$ cat config.mk
export PLATFORM = ihp-sg13g2
export DESIGN_NAME = frame_seq_ctrl
export DESIGN_NICKNAME = d
export VERILOG_FILES = /design/src/rtl/frame_seq_pkg.sv /design/src/rtl/frame_len_counter.sv /design/src/rtl/frame_seq_ctrl.sv
export SDC_FILE = /design/constraint.sdc
export NUM_CORES = 1
export LEC_CHECK = 0
export BUFFER_PORTS_ARGS = -buffer_cell sg13g2_buf_4
export CORE_UTILIZATION = 30
export CTS_BUF_LIST = sg13g2_buf_4
export DETAILED_ROUTE_END_ITERATION = 8
export GPL_ROUTABILITY_DRIVEN = 0
export GPL_TIMING_DRIVEN = 0
export SKIP_CTS_REPAIR_TIMING = 1
export SKIP_LAST_GASP = 1
export SYNTH_ARGS = -nofsm -noshare
export SYNTH_HDL_FRONTEND = slang
export SYNTH_SLANG_ARGS = --single-unit
export TNS_END_PERCENT = 50
$ cat constraint.sdc
create_clock -name clock -period 1.5 [get_ports clock]
set_clock_uncertainty 0.2 [all_clocks]
set_input_delay 0.15 -clock clock [delete_from_list [all_inputs] [get_ports clock]]
set_output_delay 0.15 -clock clock [all_outputs]
set_load 0.02 [all_outputs]
$ cat src/rtl/frame_seq_pkg.sv
// Shared definitions for the serial frame-receive sequencer: state encoding and
// default sizing. Optional DETECT watchdog is enabled by defining FRAME_TIMEOUT_EN.
package frame_seq_pkg;

  localparam int unsigned LEN_W_DEF          = 8;
  localparam int unsigned TIMEOUT_CYCLES_DEF = 255;

  typedef enum logic [2:0] {
    ST_IDLE    = 3'd0,
    ST_INIT    = 3'd1,
    ST_DETECT  = 3'd2,
    ST_LENGTH  = 3'd3,
    ST_PAYLOAD = 3'd4,
    ST_DONE    = 3'd5
  } state_t;

endpackage

$ cat src/rtl/frame_len_counter.sv
// Loadable payload down counter; stops at zero and flags the last remaining bit.
module frame_len_counter
  import frame_seq_pkg::*;
#(
  parameter int unsigned LEN_W = LEN_W_DEF
) (
  input  logic             clock,
  input  logic             reset,
  input  logic             ld,
  input  logic             en,
  input  logic [LEN_W-1:0] din,
  output logic             is_one,
  output logic             is_zero
);

  logic [LEN_W-1:0] cnt;

  always_ff @(posedge clock) begin
    if (reset) begin
      cnt <= '0;
    end else if (ld) begin
      cnt <= din;
    end else if (en && !is_zero) begin
      cnt <= cnt - 1'b1;
    end
  end

  assign is_one  = (cnt == LEN_W'(1));
  assign is_zero = (cnt == '0);

endmodule

$ cat src/rtl/frame_seq_ctrl.sv
// Frame-receive sequencer: arm detector, capture MSB-first length, gate payload, pulse done.
// Define FRAME_TIMEOUT_EN to add the DETECT-state watchdog and its timeout pulse.
module frame_seq_ctrl
  import frame_seq_pkg::*;
#(
  parameter int unsigned LEN_W          = LEN_W_DEF,
  parameter int unsigned TIMEOUT_CYCLES = TIMEOUT_CYCLES_DEF
) (
  input  logic             clock,
  input  logic             reset,
  input  logic             start,
  input  logic             serial_in,
  input  logic             w_det,
  output logic             ready,
  output logic             en_det,
  output logic             out_valid,
  output logic             serial_out,
  output logic             done,
  output logic [LEN_W-1:0] length,
  output logic             timeout
);

  localparam int unsigned BC_W = $clog2(LEN_W);

  if (LEN_W < 2 || TIMEOUT_CYCLES < 1) begin : g_param_check
    $error("frame_seq_ctrl: LEN_W must be >= 2 and TIMEOUT_CYCLES >= 1");
  end

  state_t           state;
  logic [LEN_W-2:0] sr;
  logic [BC_W-1:0]  bit_cnt;
  logic [LEN_W-1:0] len;
  logic             last_bit;
  logic             cnt_is_one;
  logic             cnt_is_zero;
  logic             wd_expire;

  assign len      = {sr, serial_in};
  assign last_bit = (state == ST_LENGTH) && (bit_cnt == BC_W'(LEN_W - 1));

  frame_len_counter #(
    .LEN_W (LEN_W)
  ) u_len_counter (
    .clock   (clock),
    .reset   (reset),
    .ld      (last_bit),
    .en      (state == ST_PAYLOAD),
    .din     (len),
    .is_one  (cnt_is_one),
    .is_zero (cnt_is_zero)
  );

`ifdef FRAME_TIMEOUT_EN
  localparam int unsigned WD_W = $clog2(TIMEOUT_CYCLES + 1);

  logic [WD_W-1:0] wdog;

  // wdog counts DETECT cycles already elapsed; it is zero on the first DETECT cycle
  always_ff @(posedge clock) begin
    if (reset) begin
      wdog <= '0;
    end else if (state == ST_DETECT) begin
      wdog <= wdog + 1'b1;
    end else begin
      wdog <= '0;
    end
  end

  assign wd_expire = (state == ST_DETECT) && !w_det &&
                     (wdog == WD_W'(TIMEOUT_CYCLES - 1));
  assign timeout   = wd_expire;
`else
  assign wd_expire = 1'b0;
  assign timeout   = 1'b0;
`endif

  always_ff @(posedge clock) begin
    if (reset) begin
      state   <= ST_IDLE;
      sr      <= '0;
      bit_cnt <= '0;
      length  <= '0;
    end else begin
      case (state)
        ST_IDLE: begin
          if (start) state <= ST_INIT;
        end
        ST_INIT: begin
          bit_cnt <= '0;
          if (!start) state <= ST_DETECT;
        end
        ST_DETECT: begin
          if (w_det) begin
            state <= ST_LENGTH;
          end else if (wd_expire) begin
            state <= ST_IDLE;
          end
        end
        ST_LENGTH: begin
          sr      <= len[LEN_W-2:0];
          bit_cnt <= bit_cnt + 1'b1;
          if (last_bit) begin
            length <= len;
            state  <= (len == '0) ? ST_DONE : ST_PAYLOAD;
          end
        end
        ST_PAYLOAD: begin
          // is_zero is only a guard; the counter is never zero on PAYLOAD entry
          if (cnt_is_one || cnt_is_zero) state <= ST_DONE;
        end
        ST_DONE: begin
          state <= ST_IDLE;
        end
        default: begin
          state <= ST_IDLE;
        end
      endcase
    end
  end

  assign ready      = (state == ST_IDLE);
  assign en_det     = (state == ST_INIT) || (state == ST_DETECT);
  assign out_valid  = (state == ST_PAYLOAD);
  assign done       = (state == ST_DONE);
  assign serial_out = serial_in & out_valid;

endmodule

Yosys cells after proc, flatten, opt, wreduce, memory -nomap -nowiden

Index checks and enable logic that the tools add are counted.

Bits of input ports: 5
Flip-flop bits (word level): 29
Output and inout port bits: 14
Word-level logic and storage cells: 42

Add/sub/neg operators: 2
Equal/unequal tests: 12
Bitwise operators: 1
Mux-type cells: 10
Reductions and logical operators: 12

Operator list:

| operator                                              | number |
|---|---|
| logical NOT 8 bit                                     | 2 |
| two-way mux 8 bit                                     | 2 |
| two-way mux 3 bit                                     | 5 |
| one-hot mux 3 bit (5 select lines)                    | 1 |
| == test 3 bit, second input constant                  | 3 |
| == test 8 x 1 -> 1 bit, second input constant         | 1 |
| inequality test 2 bit, second input constant          | 4 |
| subtractor 8 x 1 -> 8 bit, second input constant      | 1 |
| == test 3 x 2 -> 1 bit, second input constant         | 2 |
| one-hot mux 3 bit (2 select lines)                    | 1 |
| AND reduction 5 bit                                   | 1 |
| nonzero test 2 bit                                    | 2 |
| adder 3 x 1 -> 3 bit, second input constant           | 1 |
| == test 3 x 1 -> 1 bit, second input constant         | 1 |
| logical NOT 3 bit                                     | 1 |
| logical AND 1 bit                                     | 2 |
| logical OR 1 bit                                      | 2 |
| inequality test 2 x 1 -> 1 bit, second input constant | 1 |
| AND reduction 2 bit                                   | 1 |
| AND 1 bit                                             | 1 |
| logical NOT 1 bit                                     | 1 |
| two-way mux 1 bit                                     | 1 |

Logic depth before layout (Yosys ltp)

Gate-level depths: netlist of run 1.

Depth after elaboration: 5
Depth in mapped cells: 7

By module

Synthesis of run 1 repeated with hierarchy kept, for this count alone.

Cells, all modules: 188
Area, all modules: 2937.4 sq um

By module, submodules not included:

| module            | sequential area each (sq um) | area each (sq um) | times used | cells each |
|---|---|---|---|---|
| frame_seq_ctrl    | 1028.8                       | 1984.9            | 1          | 124 |
| frame_len_counter | 391.9                        | 952.6             | 1          | 64 |

Worst setup path before layout of run 1

Ideal clock, no wire load.

Path type: reg-to-reg
Start point: register state[0]
End point: register length[0]
Arrival: 0.888 ns
Buffers on the path: 3
Setup slack: 0.282 ns
Cell stages (with the launch flop): 8
Clock period less this slack: 1.218 ns
Path through: dfrbpq_1 buf_16 nand4_1 or2_1 buf_8 buf_16 nand2_2 a21oi_2

Cells in the longest elaborated chain, start to end: 3

Ends and longest elaborated chain:

| what                                   | line                                       | text |
|---|---|---|
| from (decl)                            | frame_seq_ctrl.sv:29                       | `state_t state;` |
| from (signal assigned)                 | frame_seq_ctrl.sv:104                      | `state <= (len == '0) ? ST_DONE : ST_PAYLOAD;` |
| == test 3 x 2 -> 1 bit *               | frame_seq_ctrl.sv:39, frame_seq_ctrl.sv:84 |  |
| logical AND 1 bit                      | frame_seq_ctrl.sv:39                       | `assign last_bit = (state == ST_LENGTH) && (bit_cnt == BC_W'(LEN_W - 1));` |
| AND reduction 2 bit (no source line) * | n/a                                        |  |
| to (signal assigned)                   | frame_seq_ctrl.sv:103                      | `length <= len;` |
| to (decl)                              | frame_seq_ctrl.sv:19                       | `output logic [LEN_W-1:0] length,` |

Mark *: on every way between the ends. The rest lies on a longest branch, timed or not.
A chain may end at the register's enable or synchronous reset.

Worst setup path after layout of run 1

Start point: register state[0]
End point: register state[0]

Cells in the longest elaborated chain, start to end: 4
Elaborated cells on any way between the ends: 13
Those cells by class: eq/ne (9); mux (1); reduce/logical (3)

Ends and longest elaborated chain:

| what                                   | line |
|---|---|
| == test 3 x 2 -> 1 bit                 | frame_seq_ctrl.sv:39, frame_seq_ctrl.sv:84 |
| logical AND 1 bit                      | frame_seq_ctrl.sv:39 |
| inequality test 2 bit (no source line) | n/a |
| AND reduction 5 bit (no source line)   | n/a |

Parallel ways exist; a longest one is shown, timed or not.

==> results.md, run 1 <==
* Design area at 0.00383 mm2
* Final Util at 38.8%
* Outcome: finished clean
* CTS buffer count at 9
* Final setup viols at 0
* CTS root buf: buf_4
* FMAX at 0.710 GHz
* Clock-pin slew on the worst setup and hold paths at 30 ps
* Total global-route track usage at 4.40%
* Post-route DRC at 0
* Fillers at 649
* Final worst slack at 92.5 ps
* Clock sinks at 29
* Multi-input logic area at 0.00139 mm2
* Final Hold Viols at 0
* Detailed Place HPWL at 4270 um
* Hold Slack at 77.8 ps
* Layout Cells excl Fill at 257
* Syn Inst Count at 186
* Vias in the first global route at 1489
* CP Class: flip-flop to flip-flop
* DP Area at 0.00356 mm2
* Period utilization at 93.8%
* Synthesis-stage register bit count at 29
* Max Cap Viol at 0
* Critical Path Start Type: flip-flop
* DP Worst Slack at -313 ps
* Placed Cells at 239
* Ys Warns at 1
* Tot Pwr at 1.59 mW
* Core Region at 0.00986 mm2
* Register area at 0.00142 mm2
* R2R depth at 8
* GR Overflow Total at 0
* Antenna Cells at 0
* CTS tree: built
* Most used DFF post-synth: dfrbpq_1
* Worst hold stages at 5
* Seq pwr share at 66.5%
* Remaining antenna violation count at 0
* First-pass GRT wire length at 8750 um
* H-tree levels at 3
* Min-Delay Path Class: input port to flip-flop
* Sw power at 264 uW
* Leak at 393 nW
* DIE HEIGHT at 136 um
* Combinational fraction of design power at 7.2%
* P_int at 1.33 mW
* Final Max Slew Viols at 0
* Worst-Margin Slew at 396 ps
* Maximum VDD drop at 0.00637 V
* Via count at 1409
* WL/cell at 21.3 um
* Mapped Area at 0.00306 mm2
* Routed wire length at 5470 um
* Number of detailed-route iterations in the first pass at 4
* Mean Syn Cell Area at 16.4 um2
* Fraction of layout cells with a size suffix above 1 at 27.2%
* Critical path peak fanout at 8
* Syn-to-layout area delta at 25.2%
* Unique masters post-synth at 34
* Sequential share of the synthesized area at 46.4%
* Worst skew pair latency at 220 ps
* Setup_tns at 0 ps
* Slew HR at 84.2%
* Worst-case clock buffer depth at 2
* Switching Fraction at 16.5%
* Max-fanout violation count at 0
* Placement row count at 26
* PD cells at 416 mW/mm2
* WP data required at 1380 ps
* Worst path arrival time at 1290 ps
* Die width at 136 um
* RSZ-0062 raised after global routing: no
* DR iter-0 viols at 75
* Num tapcells at 0
* Initial antenna violation count at 0
* Drt via density at 5.48
* Port Buf Inserts at 16
* CP Capture Type: flip-flop
* Starting density of the core at 31.0%
* Fin crit period at 1410 ps
* Nets@finish at 261
* Top Ports at 19
* Die area at 0.0185 mm2
* Clock share of power at 26.3%
* Largest net degree at the start of global routing at 9
layer usage:
metal,GRT usage [%],wire length [um]
Metal2,10.7,2970
Metal3,7.29,2410
Metal4,0,101
Metal5,0,0
layout by cell type, fill, tap and decap left out, drive strengths merged, types with 5 or more instances in the layout:
cell    instances
buf            48
dfrbpq         29
and2            5
nor2           12
a22oi           5
or2             5
nor4            5
tiehi          29
a21oi          29
inv            11
o21ai           8
nor3            5
nand2          34
power by group through the flow:
stage / Clock [mW] / Sequential [mW] / Combinational, mW
floorplan: 0 / 1.07 / 0.0709
finish: 0.419 / 1.06 / 0.115
detailed placement: 0 / 1.07 / 0.107
CTS: 0.431 / 1.06 / 0.107
global placement: 0 / 1.07 / 0.102
global route: 0.468 / 1.06 / 0.127
logic make-up (layout without fill, tap and decap cells):
logic type	Yosys count	count (layout)	share of synthesized area [%]
buffers and inverters	19	62	8.19
multiplexers	3	3	1.78
XOR/XNOR	1	1	0.475
flip-flops	29	29	46.4
other	2	30	0.475
AO/OA/AOI/OAI	46	46	16.2
AND/OR/NAND/NOR	86	86	26.4
final cells by class:
type	count	area share (%)
Clock buffer	9	3.41
Inverter	8	1.18
Tie cell	30	5.68
Timing Repair Buffer	31	10.6
Sequential cell	29	37.1
Buffer	11	5.40
Multi-Input combinational cell	136	36.2
Clock inverter	3	0.426
worst paths after layout:
kind	slack [ps]	endpoint	from
worst max register to register	90	state[0]	state[0]
worst min register to register	100	length[6]	length[6]
worst max-delay path	90	state[0]	state[0]
worst min-delay path	80	state[0]	w_det
registers in the layout, indices dropped and copies added (netlist names):
name,flops
bit_cnt,3
state,3
sr,7
length,8
u_len_counter.cnt,8
cell usage after synthesis (5+ instances only):
| cell type | number | share of area [%] |
|---|---|---|
| a21oi_1 | 19 | 5.6 |
| a21oi_2 | 10 | 4.7 |
| a22oi_1 | 5 | 1.8 |
| and2_1 | 5 | 1.5 |
| buf_1 | 5 | 1.2 |
| dfrbpq_1 | 29 | 46 |
| inv_1 | 8 | 1.4 |
| nand2_1 | 20 | 4.7 |
| nand2_2 | 14 | 5.0 |
| nor2_1 | 11 | 2.6 |
| nor3_1 | 5 | 1.5 |
| o21ai_1 | 8 | 2.4 |
| or2_1 | 5 | 1.5 |
worst max-delay path: stages, from the launching register on:
cell and delay (ps):
dfrbpq_1 210, buf_16 90, buf_2 120, nor2b_2 150, and2_1 100, buf_2 80
buf_2 130, a22oi_1 90, o21ai_1 100
Note: power is estimated with default switching activity, not from simulation.
==> run 2: changes to the inputs <==
ABC_AREA = 1   (was default)
CTS_CLUSTER_SIZE = 4   (was default)
==> run 2 against run 1 <==
- setup slack got worse by 14 ps
- total power increased by 29%
- worst hold slack got worse by 43 ps
- area after synthesis decreased by 3.9%
- final area decreased by 1.7%
- critical path type unchanged
- sequential power increased by 9%
- die area decreased by 2.9%
- clock power increased by 2%
- count of clock-buffer cells in the layout unchanged
- critical endpoint is now u_len_counter.cnt[6]
- routed wire length increased by 2.5%
==> results.md, run 2 <==
* Yosys top cell area share at 48.3% (+1.9 points)
* WP data required at 1400 ps (+20 ps)
* Die area at 0.0180 mm2 (-2.9%)
* First-pass GRT wire length at 9140 um (+4.5%)
* CTS root buf: buf_4
* FMAX at 0.703 GHz (-1.0%)
* Initial antenna violation count at 0 (unchanged)
* Tot Pwr at 2.05 mW (+29%)
* Register area at 0.00142 mm2 (+0.13%)
* Min-Delay Path Class: input port to flip-flop
* Sequential share of the synthesized area at 48.3% (+1.9 points)
* Starting density of the core at 31.6% (+0.60 points)
* Max-fanout violation count at 0 (unchanged)
* Die width at 134 um (-1.4%)
* Total global-route track usage at 4.79% (+0.39 points)
* Num tapcells at 0 (unchanged)
* Mapped Area at 0.00294 mm2 (-3.9%)
* RR Startpoint: state[1]
* Unique masters post-synth at 23 (-32%)
* Setup_tns at 0 ps (unchanged)
* Vias in the first global route at 1528 (+2.6%)
* Yosys top cell by area: dfrbpq_1
* Routed length on Metal2 at 2940 um (-0.88%)
* Syn-to-layout area delta at 28.0%
* Layout Cells excl Fill at 282 (+9.7%)
* Slew HR at 91.7% (+7.5 points)
* Reg2reg end: u_len_counter.cnt[6]
* Largest cells by area after synthesis: dfrbpq_1, nand2_1, a21oi_1, nor2_1, o21ai_1
* Commonest non-fill, non-tap cells in the layout: nand2_1, buf_4, tiehi
* Hold EP: state[2]
* GR Overflow Total at 0 (unchanged)
* Detailed Place HPWL at 4250 um (-0.43%)
* Post-route DRC at 0 (unchanged)
* Most used DFF post-synth: dfrbpq_1
* Core Region at 0.00930 mm2 (-5.7%)
* Critical path peak fanout at 8 (unchanged)
* Fillers at 638 (-1.7%)
* Multi-input logic area at 0.00132 mm2 (-4.6%)
* Ys Warns at 1 (unchanged)
* DIE HEIGHT at 134 um (-1.4%)
* Mean Syn Cell Area at 14.3 um2 (-13%)
* WL/cell at 19.9 um (-6.6%)
* PD cells at 545 mW/mm2 (+31%)
* Clock-pin slew on the worst setup and hold paths at 30 ps (about the same)
* CP Class: flip-flop to flip-flop
* R2R depth at 11 (+3)
* Commonest cells post-synth: nand2_1, dfrbpq_1, nor2_1, a21oi_1, inv_1
* Final Max Slew Viols at 0 (unchanged)
* Final Hold Viols at 0 (unchanged)
* H-tree levels at 3 (unchanged)
* Maximum VDD drop at 0.00581 V (-8.9%)
* DR iter-0 viols at 56 (-25%)
* Leak at 353 nW (-10%)
* Fin crit period at 1420 ps (+14.4 ps)
* Outcome: finished clean
* Placement row count at 25 (-3.8%)
* Routed wire length at 5610 um (+2.5%)
* CTS buffer count at 9 (unchanged)
* Via count at 1455 (+3.3%)
* Drt via density at 5.16 (-5.9%)
* R2R setup slack at 80 ps (about the same)
* Remaining antenna violation count at 0 (unchanged)
* Synthesis-stage register bit count at 29 (unchanged)
* CTS tree: built
* Nets@finish at 286 (+9.6%)
* Worst hold stages at 6 (+1)
* Hold Slack at 34.4 ps (-43.4 ps)
* Commonest non-fill, non-tap cell in the layout: nand2_1
* Clock sinks at 29 (unchanged)
* RSZ-0062 raised after global routing: yes
* Final setup viols at 0 (unchanged)
* Fraction of layout cells with a size suffix above 1 at 21.3% (-6.0 points)
* Period utilization at 94.8% (+0.96 points)
* Worst-Margin Slew at 207 ps (-189 ps)
* Max Cap Viol at 0 (unchanged)
* Port Buf Inserts at 17 (+1)
* Worst path arrival time at 1320 ps (+30 ps)
* Placed Cells at 259 (+8.4%)
* DP Area at 0.00345 mm2 (-3.1%)
* Largest registers: length (8), u_len_counter.cnt (8), sr (7)
* Count leader, synth: nand2_1
* Design area at 0.00376 mm2 (-1.7%)
* Number of detailed-route iterations in the first pass at 4 (unchanged)
* Antenna Cells at 0 (unchanged)
* Critical Path Start Type: flip-flop
* HP Start: start
* Final Util at 40.5% (+1.6 points)
* Top Ports at 19 (unchanged)
* Largest net degree at the start of global routing at 9 (unchanged)
* Final worst slack at 78.1 ps (-14.4 ps)
* Worst skew pair latency at 230 ps (about the same)
* Worst-case clock buffer depth at 2 (unchanged)
* WL Metal3 at 2620 um (+8.8%)
* Metal4 WL post-DR at 50 um (-50%)
* Syn Inst Count at 206 (+11%)
* DP Worst Slack at -234 ps (+78.9 ps)
* CP Capture Type: flip-flop
-- run 2: worst max path at each step --
stage                     cells after the start                   end  slack (ps)  startpoint
after floorplan                               9  u_len_counter.cnt[1]         260    state[0]
after global placement                        9  u_len_counter.cnt[3]          80    state[0]
after detailed placement                     11  u_len_counter.cnt[6]        -230    state[1]
after CTS                                    11  u_len_counter.cnt[6]        -260    state[1]
after global routing                         11  u_len_counter.cnt[6]         -20    state[1]
final                                        11  u_len_counter.cnt[6]          80    state[1]
-- run 2: cells by family after synthesis --
group                     share of synthesized area, %
and+or+nand+nor                                   32.4
AOI/OAI and AO/OA                                 12.0
DFF                                               48.3
buffers and inverters                             6.35
other                                            0.494
xor gates and xnor gates                         0.494
-- run 2: power by group --
group	switching [mW]	internal, mW
Combinational	0.259	0.204
Clock	0.204	0.225
Sequential	0.0381	1.12
-- run 2: layer usage --
metal / vias to the layer above / global-route usage, % / share of wire (%)
Metal1: 804 / - / -
Metal2: 635 / 11.4 / 52
Metal3: 16 / 8.17 / 47
Metal4: 0 / 0 / 0.89
Metal5: - / 0 / 0
-- run 2: critical path, stage by stage (launching register included) --
cell      delay [ps]
dfrbpq_1         180
buf_4             80
buf_4            110
nand2_2           70
buf_8             90
nor2_2           140
buf_8            120
buf_4            110
nand2_2           60
nand2_1           50
nor2_1            30
nor2_1            50
-- run 2: final cells by class --
class	instances	share of cell area, %
Tie cell	30	5.78
Sequential cell	29	37.8
Clock buffer	9	3.47
Buffer	6	2.22
Clock inverter	3	0.434
Timing Repair Buffer	36	12.4
Inverter	16	2.80
Multi-Input combinational cell	153	35.1
==> run 3: changes to the inputs <==
SYNTH_HIERARCHICAL = 1   (was default)
==> run 3 against run 2 <==
- synthesized cell count is 5.3% higher
- critical endpoint is now u_len_counter/cnt[1]
- sequential cell count stayed put
- die area is 0.68% higher
- count of clock-buffer cells in the layout stayed put
- largest cell class unchanged
- non-clock buffer count is 2 lower
==> results.md, run 3 <==
* Design area at 0.00373 mm2 (-1.0%)
* Min-Delay Path Class: input port to flip-flop
* Count leader, synth: nand2_1
* Crit path cell chain: inv_2 -> nor2_2 -> nand2_2 -> nor2_2 -> buf_8 -> buf_2 -> buf_8 -> nand2_1 -> o21ai_1 -> nand2_1 -> a21oi_1
* Slowest CP cell: dfrbpq_2
* FMAX at 0.713 GHz (+1.3%)
* Drt via density at 5.07 (-1.7%)
* Starting density of the core at 31.8% (+0.14 points)
* Detailed Place HPWL at 4080 um (-4.0%)
* Tot Pwr at 2.07 mW (+0.83%)
* Clock-pin slew on the worst setup and hold paths at 40 ps (about the same)
* Commonest cells post-synth: nand2_1, dfrbpq_1, a21oi_1, inv_1, nor2_1
* DIE HEIGHT at 134 um (+0.34%)
* CP Class: flip-flop to flip-flop
* Most used DFF post-synth: dfrbpq_1
* Fin crit period at 1400 ps (-18.7 ps)
* Vias in the first global route at 1413 (-7.5%)
* Routed wire length at 5210 um (-7.1%)
* Unique masters post-synth at 24 (+4.3%)
* CTS buffer count at 9 (unchanged)
* First-pass GRT wire length at 8220 um (-10%)
* Fraction of layout cells with a size suffix above 1 at 15.8% (-5.5 points)
* Period utilization at 93.5% (-1.2 points)
* Worst-Margin Slew at 177 ps (-30.6 ps)
* Final setup viols at 0 (unchanged)
* Number of detailed-route iterations in the first pass at 4 (unchanged)
* Critical path's largest stage delay at 210 ps (+30 ps)
* Num tapcells at 0 (unchanged)
* Die width at 134 um (+0.34%)
* Critical Path Start Type: flip-flop
* Placement row count at 25 (unchanged)
* WL/cell at 17.9 um (-9.9%)
* Final Util at 39.9% (-0.60 points)
* Yosys top cell by area: dfrbpq_1
* Syn Inst Count at 217 (+5.3%)
* DR iter-0 viols at 55 (-1.8%)
* Commonest non-fill, non-tap cell in the layout: nand2_1
* CP Capture Type: flip-flop
* H-tree levels at 3 (unchanged)
* Core Region at 0.00934 mm2 (+0.49%)
* Commonest non-fill, non-tap cells in the layout: nand2_1, tiehi, inv_1
* WP buf/inv at 4 (-1)
* Slew HR at 93.0% (+1.2 points)
* Worst-case clock buffer depth at 2 (unchanged)
* Final Hold Viols at 0 (unchanged)
* Antenna Cells at 0 (unchanged)
* Via count at 1476 (+1.4%)
* Max Cap Viol at 0 (unchanged)
* CP delay by family, top: simple AND/OR/NAND/NOR gates
* GR Overflow Total at 0 (unchanged)
* Layout Cells excl Fill at 291 (+3.2%)
* Remaining antenna violation count at 0 (unchanged)
* Final Max Slew Viols at 0 (unchanged)
* Synthesis-stage register bit count at 29 (unchanged)
* CTS root buf: buf_4
* Top Ports at 19 (unchanged)
* Syn-to-layout area delta at 25.6%
* Yosys top cell area share at 47.9% (-0.44 points)
* Leak at 360 nW (+2.0%)
* Sequential share of the synthesized area at 47.9% (-0.44 points)
* Clock sinks at 29 (unchanged)
* Critical path peak fanout at 8 (unchanged)
* Total global-route track usage at 4.21% (-0.58 points)
* Initial antenna violation count at 0 (unchanged)
* DP Area at 0.00346 mm2 (+0.37%)
* Mapped Area at 0.00297 mm2 (+0.93%)
* Outcome: finished clean
* Max-fanout violation count at 0 (unchanged)
* PD cells at 555 mW/mm2 (+1.9%)
* CTS tree: built
* Placed Cells at 268 (+3.5%)
* Post-route DRC at 0 (unchanged)
* Die area at 0.0181 mm2 (+0.68%)
* RSZ-0062 raised after global routing: yes
* Worst path arrival time at 1300 ps (-20 ps)
* Largest registers: length (8), u_len_counter/cnt (8), sr (7)
* WP data required at 1400 ps (about the same)
* Ys Warns at 4 (+3)
* Largest net degree at the start of global routing at 9 (unchanged)
* Mean Syn Cell Area at 13.7 um2 (-4.2%)
* Nets@finish at 295 (+3.1%)
* Port Buf Inserts at 17 (unchanged)
* Worst skew pair latency at 220 ps (about the same)
* Largest cells by area after synthesis: dfrbpq_1, nand2_1, a21oi_1, o21ai_1, nor2_1
* Maximum VDD drop at 0.00654 V (+13%)
run 3: cell count changes after synthesis, moves of 3 or more:
cell / delta
inv_1: +11
o21ai_1: +9
nor2_1: -6
nand2_1: +4
nand2_2: -4
a21oi_2: -3
inv_4: -3
nand2b_1: -3
nor2b_1: +3
nor3_1: -3
run 3: per-stage QoR:
| stage | setup TNS (ps) | setup WS (ps) | hold WS (ps) |
|---|---|---|---|
| floorplan | 0 | 142 | 2.72 |
| global placement | -130 | -57.9 | 103 |
| detailed placement | -2480 | -330 | 102 |
| CTS | -2720 | -346 | -63.5 |
| global route | -64.4 | -36.6 | 16.3 |
| finish | 0 | 96.8 | 11.7 |
run 3: final timing paths:
check | startpoint | endpoint | slack (ps) | cells after the start
setup / recovery | state[0] | u_len_counter/cnt[1] | 100 | 11
hold / removal | reset | u_len_counter/cnt[6] | 10 | 3
setup reg to reg | state[0] | u_len_counter/cnt[1] | 100 | 11
hold reg to reg | bit_cnt[2] | bit_cnt[2] | 120 | 2
run 3: report_power, final:
group	internal (mW)	switching, mW
Sequential	1.16	0.0541
Clock	0.225	0.187
Combinational	0.187	0.258
run 3: logic make-up after synthesis:
| kind of cell | Yosys count | share of synthesized area, % |
|---|---|---|
| xor gates and xnor gates | 5 | 2.45 |
| buffers and inverters | 30 | 6.48 |
| AOI/OAI and AO/OA | 45 | 13.8 |
| other | 3 | 0.734 |
| DFF | 29 | 47.9 |
| and+or+nand+nor | 105 | 28.7 |
run 3: cell type report:
type,count,area (um2)
Clock inverter,3,16.3
Buffer,5,56.2
Tie cell,30,218
Inverter,25,138
Clock buffer,9,131
Multi-Input combinational cell,155,1340
Fill cell,640,5620
Sequential cell,29,1430
Timing Repair Buffer,35,403
run 3: metal layers:
metal | GRT usage [%] | vias to the layer above | routed length (um)
Metal5 | 0 | - | 0
Metal4 | 0 | 0 | 81
Metal3 | 7.05 | 12 | 2290
Metal2 | 10.1 | 628 | 2840
Metal1 | - | 836 | -
run 3: worst min-delay path: cells and delay by family:
family / cells / cell delay, ps
buffers and inverters: 2 / 200
AOI/OAI and AO/OA: 1 / 50
